**config.mk**
```make
export PLATFORM = asap7
export DESIGN_NAME = aes_mix_col_engine
export DESIGN_NICKNAME = d
export VERILOG_FILES = /design/src/rtl/aes_mc_pkg.sv /design/src/rtl/aes_mc_column.sv /design/src/rtl/aes_mix_col_engine.sv
export SDC_FILE = /design/constraint.sdc
export NUM_CORES = 1
export LEC_CHECK = 0
export BUFFER_PORTS_ARGS = -buffer_cell BUFx2_ASAP7_75t_R
export CAP_MARGIN = 20
export CORE_MARGIN = 1
export CORE_UTILIZATION = 50
export CORNER = BC
export DETAILED_ROUTE_END_ITERATION = 10
export GPL_TIMING_DRIVEN = 0
export HOLD_SLACK_MARGIN = 15.0
export MAX_ROUTING_LAYER = M5
export PLACE_DENSITY = 0.8
export SYNTH_ARGS = -nofsm -noshare
export SYNTH_HDL_FRONTEND = slang
export SYNTH_SLANG_ARGS = --single-unit
```
**constraint.sdc**
```tcl
# times in ps, capacitances in fF
create_clock -name CLK -period 462 [get_ports CLK]
set_input_delay 46.2 -clock CLK [delete_from_list [all_inputs] [get_ports CLK]]
set_output_delay 46.2 -clock CLK [all_outputs]
set_load 1 [all_outputs]
```
**src/rtl/aes_mc_pkg.sv**
```systemverilog
// Shared GF(2^8) arithmetic, FSM encoding and column helpers for the
// iterative MixColumns / InvMixColumns engine.
package aes_mc_pkg;

    typedef enum logic [1:0] {
        IDLE = 2'd0,
        RUN  = 2'd1,
        DONE = 2'd2
    } mc_state_e;

    // Multiply by x modulo x^8 + x^4 + x^3 + x + 1
    function automatic logic [7:0] xtime(input logic [7:0] a);
        return {a[6:0], 1'b0} ^ (a[7] ? 8'h1b : 8'h00);
    endfunction

    function automatic logic [7:0] mul2(input logic [7:0] a);
        return xtime(a);
    endfunction

    function automatic logic [7:0] mul3(input logic [7:0] a);
        return xtime(a) ^ a;
    endfunction

    function automatic logic [7:0] mul9(input logic [7:0] a);
        return xtime(xtime(xtime(a))) ^ a;
    endfunction

    function automatic logic [7:0] mulb(input logic [7:0] a);
        return xtime(xtime(xtime(a))) ^ xtime(a) ^ a;
    endfunction

    function automatic logic [7:0] muld(input logic [7:0] a);
        return xtime(xtime(xtime(a))) ^ xtime(xtime(a)) ^ a;
    endfunction

    function automatic logic [7:0] mule(input logic [7:0] a);
        return xtime(xtime(xtime(a))) ^ xtime(xtime(a)) ^ xtime(a);
    endfunction

    // Column j of the state lives MSB-first at bits [127-32j -: 32]
    function automatic logic [31:0] col_get(input logic [127:0] s, input int j);
        return s[127 - 32*j -: 32];
    endfunction

    function automatic bit cols_legal(input int c);
        return (c == 1) || (c == 2) || (c == 4);
    endfunction

endpackage

```
**src/rtl/aes_mc_column.sv**
```systemverilog
// Combinational single-column MixColumns (E_D=1) / InvMixColumns (E_D=0).
module aes_mc_column
    import aes_mc_pkg::*;
(
    input  logic        E_D,
    input  logic [31:0] col_in,
    output logic [31:0] col_out
);

    logic [7:0] a0, a1, a2, a3;

    assign {a0, a1, a2, a3} = col_in;

    always_comb begin
        if (E_D) begin
            col_out = {mul2(a0) ^ mul3(a1) ^ a2       ^ a3,
                       a0       ^ mul2(a1) ^ mul3(a2) ^ a3,
                       a0       ^ a1       ^ mul2(a2) ^ mul3(a3),
                       mul3(a0) ^ a1       ^ a2       ^ mul2(a3)};
        end else begin
            col_out = {mule(a0) ^ mulb(a1) ^ muld(a2) ^ mul9(a3),
                       mul9(a0) ^ mule(a1) ^ mulb(a2) ^ muld(a3),
                       muld(a0) ^ mul9(a1) ^ mule(a2) ^ mulb(a3),
                       mulb(a0) ^ muld(a1) ^ mul9(a2) ^ mule(a3)};
        end
    end

endmodule

```
**src/rtl/aes_mix_col_engine.sv**
```systemverilog
// Iterative, handshaked MixColumns/InvMixColumns over the full 128-bit state,
// COLS_PER_CYCLE columns per clock; final round passes the state through.
module aes_mix_col_engine
    import aes_mc_pkg::*;
#(
    parameter int COLS_PER_CYCLE = 1,
    parameter int RND_W          = 4
) (
    input  logic             CLK,
    input  logic             RST_N,
    input  logic             MC_IN_VALID,
    output logic             MC_IN_READY,
    input  logic [127:0]     MC_IN,
    input  logic             MC_E_D,
    input  logic [RND_W-1:0] MC_COUNT_ROUND,
    input  logic [RND_W-1:0] MC_FINAL_ROUND_COUNT,
    output logic             MC_OUT_VALID,
    input  logic             MC_OUT_READY,
    output logic [127:0]     MC_OUT,
    output logic             MC_BUSY
);

    localparam int N     = 4 / COLS_PER_CYCLE;
    localparam int CNT_W = (N > 1) ? $clog2(N) : 1;

    if (!cols_legal(COLS_PER_CYCLE)) begin : g_bad_cols
        $error("aes_mix_col_engine: COLS_PER_CYCLE must be 1, 2 or 4");
    end

    mc_state_e          state, state_nx;
    logic [CNT_W-1:0]   cnt, cnt_nx;
    logic [127:0]       work, work_nx, work_upd;
    logic               mode, mode_nx;
    logic               accept, last_col;

    logic [COLS_PER_CYCLE-1:0][31:0] col_in, col_out;

    for (genvar i = 0; i < COLS_PER_CYCLE; i++) begin : g_col
        aes_mc_column u_col (
            .E_D     (mode),
            .col_in  (col_in[i]),
            .col_out (col_out[i])
        );
    end

    // The column counter steers which slice of the working state each lane sees
    always_comb begin
        for (int i = 0; i < COLS_PER_CYCLE; i++)
            col_in[i] = col_get(work, int'(cnt) * COLS_PER_CYCLE + i);
    end

    always_comb begin
        work_upd = work;
        for (int i = 0; i < COLS_PER_CYCLE; i++)
            work_upd[127 - 32*(int'(cnt) * COLS_PER_CYCLE + i) -: 32] = col_out[i];
    end

    assign MC_IN_READY  = (state == IDLE) || ((state == DONE) && MC_OUT_READY);
    assign MC_OUT_VALID = (state == DONE);
    assign MC_BUSY      = (state != IDLE);
    assign MC_OUT       = work;
    assign accept       = MC_IN_VALID && MC_IN_READY;
    assign last_col     = (cnt == CNT_W'(N - 1));

    always_comb begin
        state_nx = state;
        cnt_nx   = cnt;
        work_nx  = work;
        mode_nx  = mode;
        unique case (state)
            RUN: begin
                work_nx = work_upd;
                cnt_nx  = cnt + 1'b1;
                if (last_col) begin
                    state_nx = DONE;
                    cnt_nx   = '0;
                end
            end
            DONE:    if (MC_OUT_READY) state_nx = IDLE;
            default: ;
        endcase
        // A new accept can coincide with the DONE release and overrides it
        if (accept) begin
            work_nx  = MC_IN;
            mode_nx  = MC_E_D;
            cnt_nx   = '0;
            state_nx = (MC_COUNT_ROUND == MC_FINAL_ROUND_COUNT) ? DONE : RUN;
        end
    end

    always_ff @(posedge CLK or negedge RST_N) begin
        if (!RST_N) begin
            state <= IDLE;
            cnt   <= '0;
            work  <= '0;
            mode  <= 1'b0;
        end else begin
            state <= state_nx;
            cnt   <= cnt_nx;
            work  <= work_nx;
            mode  <= mode_nx;
        end
    end

endmodule

```
[Word-level counts from Yosys, hierarchy flattened]
Cells that the tools add are included.
Word-level totals
  flip-flop bits (word level): 133
  input bits: 141
  output and inout port bits: 131
  logic and storage cells: 112
Operators by class
  $add $sub $neg: 3
  eq/ne operators: 6
  shift-type cells: 3
  mux-type cells: 24
  bitwise gates (word level): 64
  reductions and logical operators: 8
Operators by type and width (count)
  8-bit bitwise XOR: 63
  128-bit 2-to-1 mux: 2
  32-bit by 33-bit variable shift with 159-bit output (first input constant): 1
  159-bit by 8-bit indexed part select with 32-bit output: 1
  32-bit by 33-bit indexed part select with 159-bit output: 1
  128-bit bitwise mux: 1
  5-bit 2-to-1 mux: 12
  8-bit negator with 33-bit output: 1
  32-bit 2-to-1 mux: 1
  2-bit 2-to-1 mux: 7
  7-bit by 7-bit subtractor with 8-bit output (first input constant): 1
  8-bit by 5-bit bitwise XOR with 8-bit output: 1
  2-bit equality test (second input constant): 2
  4-bit equality test: 1
  2-bit case mux with 2 select lines: 1
  2-bit nonzero test: 2
  3-bit by 1-bit != test with 1-bit output (second input constant): 1
  3-bit != test (second input constant): 1
  3-bit AND reduction: 1
  3-bit nonzero test: 1
  2-bit by 1-bit adder with 2-bit output (second input constant): 1
  2-bit by 1-bit equality test with 1-bit output (second input constant): 1
  1-bit logical AND: 2
  2-bit logical NOT: 1
  1-bit logical OR: 1

[Longest topological paths before layout]
Gate-level depths: netlist (run 1).
  depth after elaboration: 18
  gate-level depth with buffers: 14
  depth with buffers taken out: 11

[Hierarchy]
Synthesis (run 1) repeated with hierarchy kept, for this count alone.
Unflattened totals
  cell total of the unflattened synthesis: 1496
  area, all modules: 190.356 um^2
Modules (own cells, without submodules)
  aes_mix_col_engine: times used 1, cells an instance 1150, area an instance 139.370 um^2, sequential area each 50.418 um^2
  aes_mc_column: times used 1, cells an instance 346, area an instance 50.986 um^2, sequential area each 0.000 um^2

[Worst setup path before layout (run 1)]
No wires, ideal clock.
  kind: register to register
  start: register cnt[0]
  end: register work[10] (netlist: MC_OUT[10])
  library setup time: 14.7 ps
  arrival time: 321.4 ps
  required time: 447.3 ps
  path slack: 125.9 ps
  stages on the path, launching flop included: 15
  path buffers: 3
  clock period less this slack: 336.1 ps
  path through: DFFASRHQNx1 -> BUFx6f -> BUFx12f -> BUFx3 -> NAND2x1 -> OA211x2 -> NOR2x1 -> XNOR2x2 -> XOR2x2 -> XOR2x2 -> XNOR2x2 -> XNOR2x1 -> AOI21x1 -> AO221x1 -> OA21x2
On the way
  cells in the longest elaborated chain, start to end: 16
  elaborated cells on any way between the ends: 85
  classes of those cells: add/sub (2); shift (3); mux (16); bitwise (64)
RTL lines
  start: declaration: RTL line aes_mix_col_engine.sv:31  | logic [CNT_W-1:0] cnt, cnt_nx;
  start signal: assignment: RTL line aes_mix_col_engine.sv:99  | cnt <= cnt_nx;
  7-bit by 7-bit subtractor with 8-bit output (*): RTL line aes_mc_pkg.sv:42, aes_mix_col_engine.sv:55
  159-bit by 8-bit indexed part select with 32-bit output: RTL line aes_mc_pkg.sv:42  | return s[127 - 32*j -: 32];
  8-bit bitwise XOR or 5-bit 2-to-1 mux (tied branches) (2 in series): RTL line aes_mc_pkg.sv:13  | return {a[6:0], 1'b0} ^ (a[7] ? 8'h1b : 8'h00);
  5-bit 2-to-1 mux or 8-bit bitwise XOR (tied branches): RTL line aes_mc_pkg.sv:13
  8-bit bitwise XOR: RTL line aes_mc_pkg.sv:13
  8-bit bitwise XOR (on tied branches) (2 in series): RTL line aes_mc_pkg.sv:29, aes_mc_pkg.sv:33, aes_mc_pkg.sv:37
  8-bit bitwise XOR (on tied branches) (3 in series)
  32-bit 2-to-1 mux: RTL line aes_mc_column.sv:15  | if (E_D) begin
  32-bit by 33-bit indexed part select with 159-bit output: RTL line aes_mix_col_engine.sv:55  | work_upd[127 - 32*(int'(cnt) * COLS_PER_CYCLE + i) -: 32] = col_out[i];
  128-bit bitwise mux (*): RTL line aes_mix_col_engine.sv:55
  128-bit 2-to-1 mux (*): RTL line aes_mix_col_engine.sv:70  | unique case (state)
  128-bit 2-to-1 mux (*): RTL line aes_mix_col_engine.sv:83  | if (accept) begin
  end signal: assignment: RTL line aes_mix_col_engine.sv:100  | work <= work_nx;
  end: declaration: RTL line aes_mix_col_engine.sv:32  | logic [127:0] work, work_nx, work_upd;
Mark *: on every way between the ends. The rest lies on a longest branch, timed or not. The select of a mux whose other input is x is not followed.
A chain may end at the register's enable or synchronous reset.

[Worst setup path in the final report (run 1)]
  start: register cnt[1]
  end: register work[38] (netlist: MC_OUT[38])
The elaborated chain is that of the path after synthesis.

==> results of run 1 <==
==> placed cells by master (no fill, tap or decap), drive strengths merged, types with 9 or more instances in the layout <==
cell | synthesis | layout
BUF | 81 | 614
XNOR2 | 241 | 241
INV | 159 | 167
DFFASRHQN | 133 | 133
TIEHI | 1 | 133
NAND2 | 92 | 92
OA21 | 84 | 84
OA211 | 77 | 77
AO221 | 67 | 67
AO21 | 57 | 57
XOR2 | 52 | 52
AND2 | 47 | 47
NOR2 | 40 | 40
AND3 | 36 | 36
AOI21 | 22 | 22
OR3 | 14 | 14
AOI22 | 13 | 13
AO32 | 9 | 9
==> Yosys cell counts (22+ instances only) <==
master,n,area [um2]
XNOR2x2,211,33.8
INVx1,159,6.95
DFFASRHQNx1,133,50.4
NAND2x1,92,8.05
OA21x2,84,8.57
OA211x2,77,8.98
AO221x1,67,9.77
BUFx2,67,4.88
AO21x1,57,4.99
XOR2x2,50,8.02
AND2x2,47,4.11
AND3x1,36,3.15
XNOR2x1,30,5.25
NOR2x1,25,2.19
AOI21x1,22,2.57
==> sequential cells by signal, summed over array words and instances (netlist names) <==
name    count
MC_OUT    128
cnt         2
mode        1
state       2
==> worst min-delay path, delay by kind of cell <==
kind / cells / cell delay [ps]
and+or+nand+nor: 1 / 11
AOI/OAI and AO/OA: 1 / 12
buffers and inverters: 2 / 24
==> cells by family after synthesis <==
kind of cell,after synthesis,share of synthesized area (%)
other,1,0.0251
DFF,133,28.9
AOI/OAI and AO/OA,351,23.6
xor gates and xnor gates,293,27.2
buffers and inverters,240,7.90
and+or+nand+nor,235,12.4
==> repair_timing <==
| action | in CTS | in global routing |
|---|---|---|
| resized for setup | 0 | 0 |
| hold endpoints to repair | 167 | 2 |
| hold buffers | 242 | 2 |
==> stage by stage <==
stage | cell area (um2) | instances | hold WS (ps) | worst slack (ps) | utilization [%]
final | 229 | 2069 | 17.1 | 67.2 | 66.9
after CTS | 229 | 2067 | 15.1 | 73.5 | 66.9
after detailed placement | 205 | 1793 | 38.7 | 81.8 | 59.8
after floorplan | 180 | 1385 | 29.3 | 126 | -
after global placement | 204 | 1791 | 38.9 | 85.7 | 59.6
after global routing | 229 | 2069 | 15.1 | 63.9 | 66.9
==> metal layers <==
metal | share of wire (%) | global-route usage [%] | up-vias
M1 | - | - | 5344
M2 | 27 | 38.3 | 8438
M3 | 48 | 36.4 | 2137
M4 | 21 | 6.54 | 331
M5 | 4.5 | 4.28 | 0
M6 | 0 | - | 0
M7 | 0 | - | -
==> worst paths after layout <==
check,end,slack (ps),depth (start not counted)
max,MC_OUT[38],67,13
min,mode,17,4
max reg2reg,MC_OUT[38],67,13
min reg2reg,MC_OUT[19],41,1
max in group asynchronous,MC_OUT[96],381,4
min in group asynchronous,MC_OUT[0],19,4
==> final cells by class <==
class,count,area [um2]
Clock inverter,15,3.13
Sequential cell,133,50.4
Clock buffer,17,3.37
Multi-Input combinational cell,879,110
Timing Repair Buffer,516,38.1
Fill cell,1538,113
Inverter,159,6.95
Buffer,81,6.84
Tap cell,136,3.97
Tie cell,133,5.82
==> impl_metrics.yaml, run 1 <==
status:
  run_status: "complete, no violations"
worst_setup_path:
  crit_path_cell_trace: "INVx1, BUFx2, BUFx2, OA211x2, NOR2x2, XNOR2x2, XOR2x2, XNOR2x1, XNOR2x2, AO21x1, XOR2x2, AO32x1, OA21x2"
  crit_buf_inv: 3
  critical_path.endpoint_type: "flip-flop"
  r2r_start: "cnt[1]"
  cp.arrival_ps: 444
  crit_start: "cnt[1]"
  critPathLaunchType: "flip-flop"
  max_stage_delay_ps: 49
  required_ps: 511
  cp_top_family: "XOR/XNOR gates"
  cp_max_fo: 10
  crit_type: "flip-flop to flip-flop"
  slowest_stage: "DFFASRHQNx1"
timing:
  fin_crit_sh_pct: 85.5
  fmax_mhz: 2530
  post-route-min-period_ps: 395
  rsz0062_at_grt: "false"
  finalSetupTns_ps: 0
  slew_headroom_pct: 58.4
  setup_viol: 0
  tightest_slew_ps: 133
  clock-skew-final_ps: 5.14
  hold_viol: 0
  maxSlewViolCount: 0
routing:
  m3WireLength_um: 3020
  routed_wl_um: 6350
  vias_per_cell: 7.85
  drcViolationCount: 0
  drt_iter0_drc: 524
  wl_per_cell_um: 3.07
  first_pass_iters: 5
  antenna_left: 0
  vias: 16300
  wl_m2_um: 1730
  wl_m4_um: 1320
run:
  cap_viol_max_count: 0
synth:
  ys_ff_latch: 133
  synth_flop_cell: "DFFASRHQNx1"
  avgSynthCellArea_um2: 0.139
  yosys_warnings: 1
  syn_inst: 1253
  ys_seq_area_share_pct: 28.9
  synth_cell_type_count: 34
  synthesis.area_um2: 175
  async_flop_share_pct: 100
worst_hold_path:
  hp-class: "input pin to flip-flop"
  hp-start: "MC_E_D"
final_layout:
  layout.nets: 2061
  drive_gt1_share_pct: 58.0
  syn2layout_area_growth_pct: 31.1
  antenna_cells: 0
floorplanning:
  dieWidth_um: 20.7
  rows: 68
  die_h_um: 20.7
  dieArea_um2: 428
  core_um2: 342
  start_util_pct: 51.0
  pin_count: 272
placement:
  hpwlAfterDp_um: 4690
  finalWeightedCongestion: 0.738
  portBuffers: 270
global_routing:
  grt-ovfl-total: 0
  grt_pass1_vias: 14400
  grt_max_degree: 55
  groute.usage.overall_pct: 22.9
  grt_pass1_wl_um: 9000
clock_tree:
  cts_buffers: 17
  h-tree-depth: 4
  cts_tree: "done"
  postCtsSetupRepairBufs: 0
  cts_buffer_depth: 2
  clkTransAtPathRegs_ps: 14
  root_buffer: "BUFx4"
  cts_sinks: 133
  insertion_delay_ps: 66
Power of run 1 is left out: the tool's default activity adds up to more than one toggle a clock period on the data nets, which glitch-free logic cannot reach.
==> run 2, diff against run 1 <==
Settings changed: CORE_UTILIZATION 50 to 55, PLACE_DENSITY 0.8 to 0.86.
==> run 2 against run 1 <==
Critical path type unchanged. Non-clock buffer count is 1 higher. Utilization is 6.2 points higher. Worst setup slack better by 2.1 ps. First-iteration DRC count is 6.7% higher. Highest routed layer unchanged. Worst hold slack worse by 1.5 ps. Critical path depth stayed put. Die area is 8.2% lower.
==> impl_metrics.yaml, run 2 (synthesis gave the netlist of run 1 again) <==
final_layout:
  syn2layout_area_growth_pct: 30.6
  antenna_cells: 0
  largest_reg_flops: 128
  layout.nets: 2062
  fill_cells: 1312
  mostFrequentLayoutCells: "BUFx2, XNOR2x2, INVx1"
  drive_gt1_share_pct: 58.0
  layout_commonest_cell: "BUFx2"
routing:
  antenna_left: 0
  wl_per_cell_um: 3.18
  top_layer_used: "M5"
  wl_m2_um: 1660
  wl_m4_um: 1320
  m3WireLength_um: 3200
  drcViolationCount: 0
  vias_per_cell: 8.20
  vias: 16900
  drt_iter0_drc: 559
  first_pass_iters: 5
  routed_wl_um: 6550
worst_setup_path:
  reg2reg_slack_ps: 69
  cp.depth: 13
  crit_path_cell_trace: "INVx1, BUFx2, BUFx2, OA211x2, NOR2x2, XNOR2x2, XOR2x2, XNOR2x1, XNOR2x2, AO21x1, XOR2x2, AO32x1, OA21x2"
  crit_type: "flip-flop to flip-flop"
  max_stage_delay_ps: 48
  endpoint: "MC_OUT[38]"
  cp_top_family: "XOR/XNOR gates"
  r2r_start: "cnt[1]"
  r2r-end: "MC_OUT[38]"
  crit_start: "cnt[1]"
  cp.arrival_ps: 441
  r2r_cells: 13
  cp_max_fo: 10
  slowest_stage: "DFFASRHQNx1"
  critical_path.endpoint_type: "flip-flop"
  required_ps: 511
  critPathLaunchType: "flip-flop"
  crit_buf_inv: 3
status:
  run_status: "complete, no violations"
clock_tree:
  root_buffer: "BUFx4"
  cts_buffer_depth: 2
  cts_buffers: 17
  insertion_delay_ps: 67
  cts_tree: "done"
  cts_resized: 0
  clkTransAtPathRegs_ps: 19
  h-tree-depth: 4
  cts_sinks: 133
global_routing:
  grt_pass1_vias: 15300
  groute.usage.overall_pct: 25.9
  grt_pass1_wl_um: 9260
  grt_max_degree: 53
  grt-ovfl-total: 0
floorplanning:
  die_h_um: 19.8
  dieWidth_um: 19.8
  core_um2: 312
  rows: 65
  dieArea_um2: 393
  pin_count: 272
  start_util_pct: 56.0
timing:
  tightest_slew_ps: 103
  fin_crit_sh_pct: 85.0
  clock-skew-final_ps: 6.46
  fmax_mhz: 2550
  setup_viol: 0
  finalSetupTns_ps: 0
  post-route-min-period_ps: 393
  rsz0062_at_grt: "false"
  maxSlewViolCount: 0
  slew_headroom_pct: 67.7
  hold_viol: 0
placement:
  hpwlAfterDp_um: 4580
  finalWeightedCongestion: 0.746
  portBuffers: 270
worst_hold_path:
  hp-class: "input pin to flip-flop"
  hp-start: "MC_IN[44]"
run:
  cap_viol_max_count: 0
## run 2: cell types whose count changed in the layout (fill, tap and decap cells not counted)
cell,change
INVx3,+1
BUFx2,+1
INVx5,-2
INVx4,+3
CKINVDCx6p67,-2
CKINVDCx5p33,-1
## run 2: worst reg2reg max path, stage delays in order (launching register included)
cell and delay, ps:
DFFASRHQNx1 48, INVx1 11, BUFx2 27, BUFx2 31, OA211x2 43, NOR2x2 12
XNOR2x2 36, XOR2x2 36, XNOR2x1 22, XNOR2x2 29, AO21x1 16, XOR2x2 29
AO32x1 22, OA21x2 17
## run 2: what timing repair did
| action | in CTS | in global routing |
|---|---|---|
| hold buffers | 243 | 2 |
| endpoints found under the hold margin | 176 | 2 |
| setup buffers | 0 | 0 |
## run 2: per-layer routing
layer	vias to the layer above	GRT usage [%]
M7	-	-
M6	0	-
M5	0	5.97
M4	384	6.95
M3	2456	42.8
M2	8739	40.7
M1	5345	-
## run 2: worst min-delay path by stage
stage	slack [ps]	cells after the start	to
after floorplan	29	0	MC_OUT[0]
after global placement	39	1	MC_OUT[19]
after detailed placement	38	1	MC_OUT[19]
after CTS	15	5	MC_OUT[75]
after global routing	16	5	MC_OUT[100]
final	16	5	MC_OUT[44]
## run 2: stage by stage
stage	utilization, %	instances	setup WS [ps]	area [um2]	hold slack (ps)
2_1_floorplan	-	1385	126	180	29.3
3_3_place_gp	65.4	1785	88.9	204	38.6
3_5_place_dp	65.6	1787	85.7	204	38.5
4_1_cts	73.1	2061	80.7	228	15.2
5_1_grt	73.1	2063	69.6	228	16.0
6_report	73.1	2063	69.3	228	15.7
## run 2: layout make-up
class	instances	area, um2	share of cell area [%]
timing repair buffer	517	38.2	16.8
clock buffer	17	3.37	1.48
tap	130	3.79	1.66
inverter	159	6.95	3.05
multi-input combinational	879	110	48.4
sequential	133	50.4	22.1
tie	133	5.82	2.55
clock inverter	14	2.25	0.985
buffer	81	6.84	3.00
Power of run 2 is left out for the same reason.
==> run 3, diff against run 2 <==
Settings changed: ABC_AREA set to 1, PLACE_DENSITY 0.86 to 0.84.
Clock period 462 ps to 392 ps, I/O delays scaled along.
==> run 3 against run 2 <==
First-iteration DRC count rose by 5.9%. Non-clock buffer count rose by 51. Sequential cell count did not move. Critical path type unchanged. Global-route usage fell by 0.70 points. Synthesized cell count rose by 39%. Critical path depth rose by 3. Highest routed layer unchanged. Wire length rose by 22%.
==> impl_metrics.yaml, run 3 <==
final_layout:
  layout.nets: 2597
  fill_cells: 1658
  largest_reg_flops: 128
  layout_commonest_cell: "BUFx2"
  mostFrequentLayoutCells: "BUFx2, XOR2x2, INVx1"
  finalNonFillerCells: 2615
  drive_gt1_share_pct: 43.5
  antenna_cells: 0
  syn2layout_area_growth_pct: 26.0
  register_area_um2: 50.4
  multiInputGateArea_um2: 153
routing:
  vias_per_cell: 7.95
  wl_per_cell_um: 3.06
  vias: 20800
  first_pass_iters: 6
  drcViolationCount: 0
  antenna_left: 0
  routed_wl_um: 8010
  drt_iter0_drc: 592
floorplanning:
  pin_count: 272
  start_util_pct: 56.2
  dieArea_um2: 486
  rows: 73
  die_h_um: 22.1
  dieWidth_um: 22.1
  core_um2: 394
timing:
  hold_ws_ps: 15.0
  rsz0062_at_grt: "true"
  slew_headroom_pct: 55.9
  maxSlewViolCount: 0
  hold_viol: 0
  tightest_slew_ps: 141
  setup_viol: 0
  fmax_mhz: 2570
  finalSetupTns_ps: 0
  fin_crit_sh_pct: 99.2
  clock-skew-final_ps: 6.36
  post-route-min-period_ps: 389
clock_tree:
  clkTransAtPathRegs_ps: 12
  cts_buffer_depth: 2
  cts_buffers: 17
  root_buffer: "BUFx4"
  cts_tree: "done"
  insertion_delay_ps: 68
  h-tree-depth: 4
  cts_sinks: 133
worst_hold_path:
  hold_depth: 5
  hp-start: "MC_IN[107]"
  holdPathEnd: "MC_OUT[107]"
  hp-class: "input pin to flip-flop"
worst_setup_path:
  crit_buf_inv: 5
  max_stage_delay_ps: 53
  critical_path.endpoint_type: "flip-flop"
  crit_path_cell_trace: "INVx3, BUFx6f, BUFx4f, OAI21x1, NAND2x2, XOR2x2, INVx1, OAI21x1, NAND2x2, XOR2x1, XOR2x2, INVx1, NAND2x1, AOI21x1, NAND2x1, AOI21x1"
  crit_type: "flip-flop to flip-flop"
  cp_top_family: "buffers and inverters"
  required_ps: 442
  reg2reg_slack_ps: 3
  cp.arrival_ps: 439
  r2r_start: "cnt[1]"
  critPathLaunchType: "flip-flop"
  r2r-end: "MC_OUT[125]"
  cp_max_fo: 10
  crit_start: "cnt[1]"
  slowest_stage: "DFFASRHQNx1"
  r2r_cells: 16
synth:
  synthesis.area_um2: 221
  avgSynthCellArea_um2: 0.127
  synth_common_cells: "XOR2x2, INVx1, NAND2x1, AOI21x1, NOR2x1"
  synth_cell_type_count: 39
  ys_seq_area_share_pct: 22.8
  synth_top_cell_area_share_pct: 22.8
  synth_most_common_cell: "XOR2x2"
  yosys_warnings: 1
  syn_inst: 1742
  synth_flop_cell: "DFFASRHQNx1"
  synth.largest_area_cell: "DFFASRHQNx1"
  async_flop_share_pct: 100
  ys_ff_latch: 133
  synth_top_cells_by_area: "DFFASRHQNx1, XOR2x2, AOI21x1"
placement:
  placed_cells: 2293
  finalWeightedCongestion: 0.749
  hpwlAfterDp_um: 5760
  portBuffers: 271
global_routing:
  grt_pass1_wl_um: 11300
  grt_max_degree: 58
  grt-ovfl-total: 0
  groute.usage.overall_pct: 25.2
  grt_pass1_vias: 18800
status:
  run_status: "complete, no violations"
run:
  cap_viol_max_count: 0
-- run 3: layer usage --
| layer | up-vias | track usage [%] | wire (um) |
|---|---|---|---|
| M1 | 6873 | - | - |
| M2 | 10800 | 38.2 | 2030 |
| M3 | 2610 | 40.8 | 3960 |
| M4 | 494 | 8.30 | 1510 |
| M5 | 0 | 6.97 | 504 |
| M6 | 0 | - | 0 |
| M7 | - | - | 0 |
-- run 3: area by class of cell --
type                    count  area share (%)
clock inverters             4           0.126
multi-input cells        1292            54.8
clock buffers              28            1.86
flip-flops and latches    133            18.1
tie cells                 133            2.09
inverters                 230            3.71
plain buffers              86            2.79
repair buffers            563            15.0
well taps                 146            1.53
-- run 3: kinds of logic after synthesis --
group / count (synthesis) / share of synthesized area (%)
xor+xnor: 287 / 21.0
compound gates: 530 / 27.1
flops: 133 / 22.8
buf+inv: 316 / 8.19
other cells: 1 / 0.0198
simple gates: 475 / 21.0
-- run 3: what timing repair did --
action	CTS	global route
resized for setup	0	2
hold buffers	269	13
setup endpoints to repair	0	31
setup buffers	0	8
hold endpoints to repair	164	13
-- run 3: how the worst max path moves through the flow --
stage | to | slack, ps | cells after the start
global route | MC_OUT[44] | -2 | 16
CTS | MC_OUT[12] | 6 | 16
floorplan | MC_OUT[105] | 59 | 13
detailed placement | MC_OUT[12] | 9 | 16
finish | MC_OUT[125] | 3 | 16
global placement | MC_OUT[44] | 11 | 16
-- run 3: worst min-delay path: cells and delay by family --
kind / cells / cell delay [ps]
compound gates: 2 / 16
buf+inv: 3 / 36
-- run 3: through the flow --
step	area [um2]	utilization (%)	setup WS (ps)
2_1_floorplan	227	-	58.6
3_3_place_gp	251	63.7	11.4
3_5_place_dp	252	63.9	8.61
4_1_cts	277	70.3	6.26
5_1_grt	279	70.8	-1.77
6_report	279	70.8	3.04
Power of run 3 is left out for the same reason.
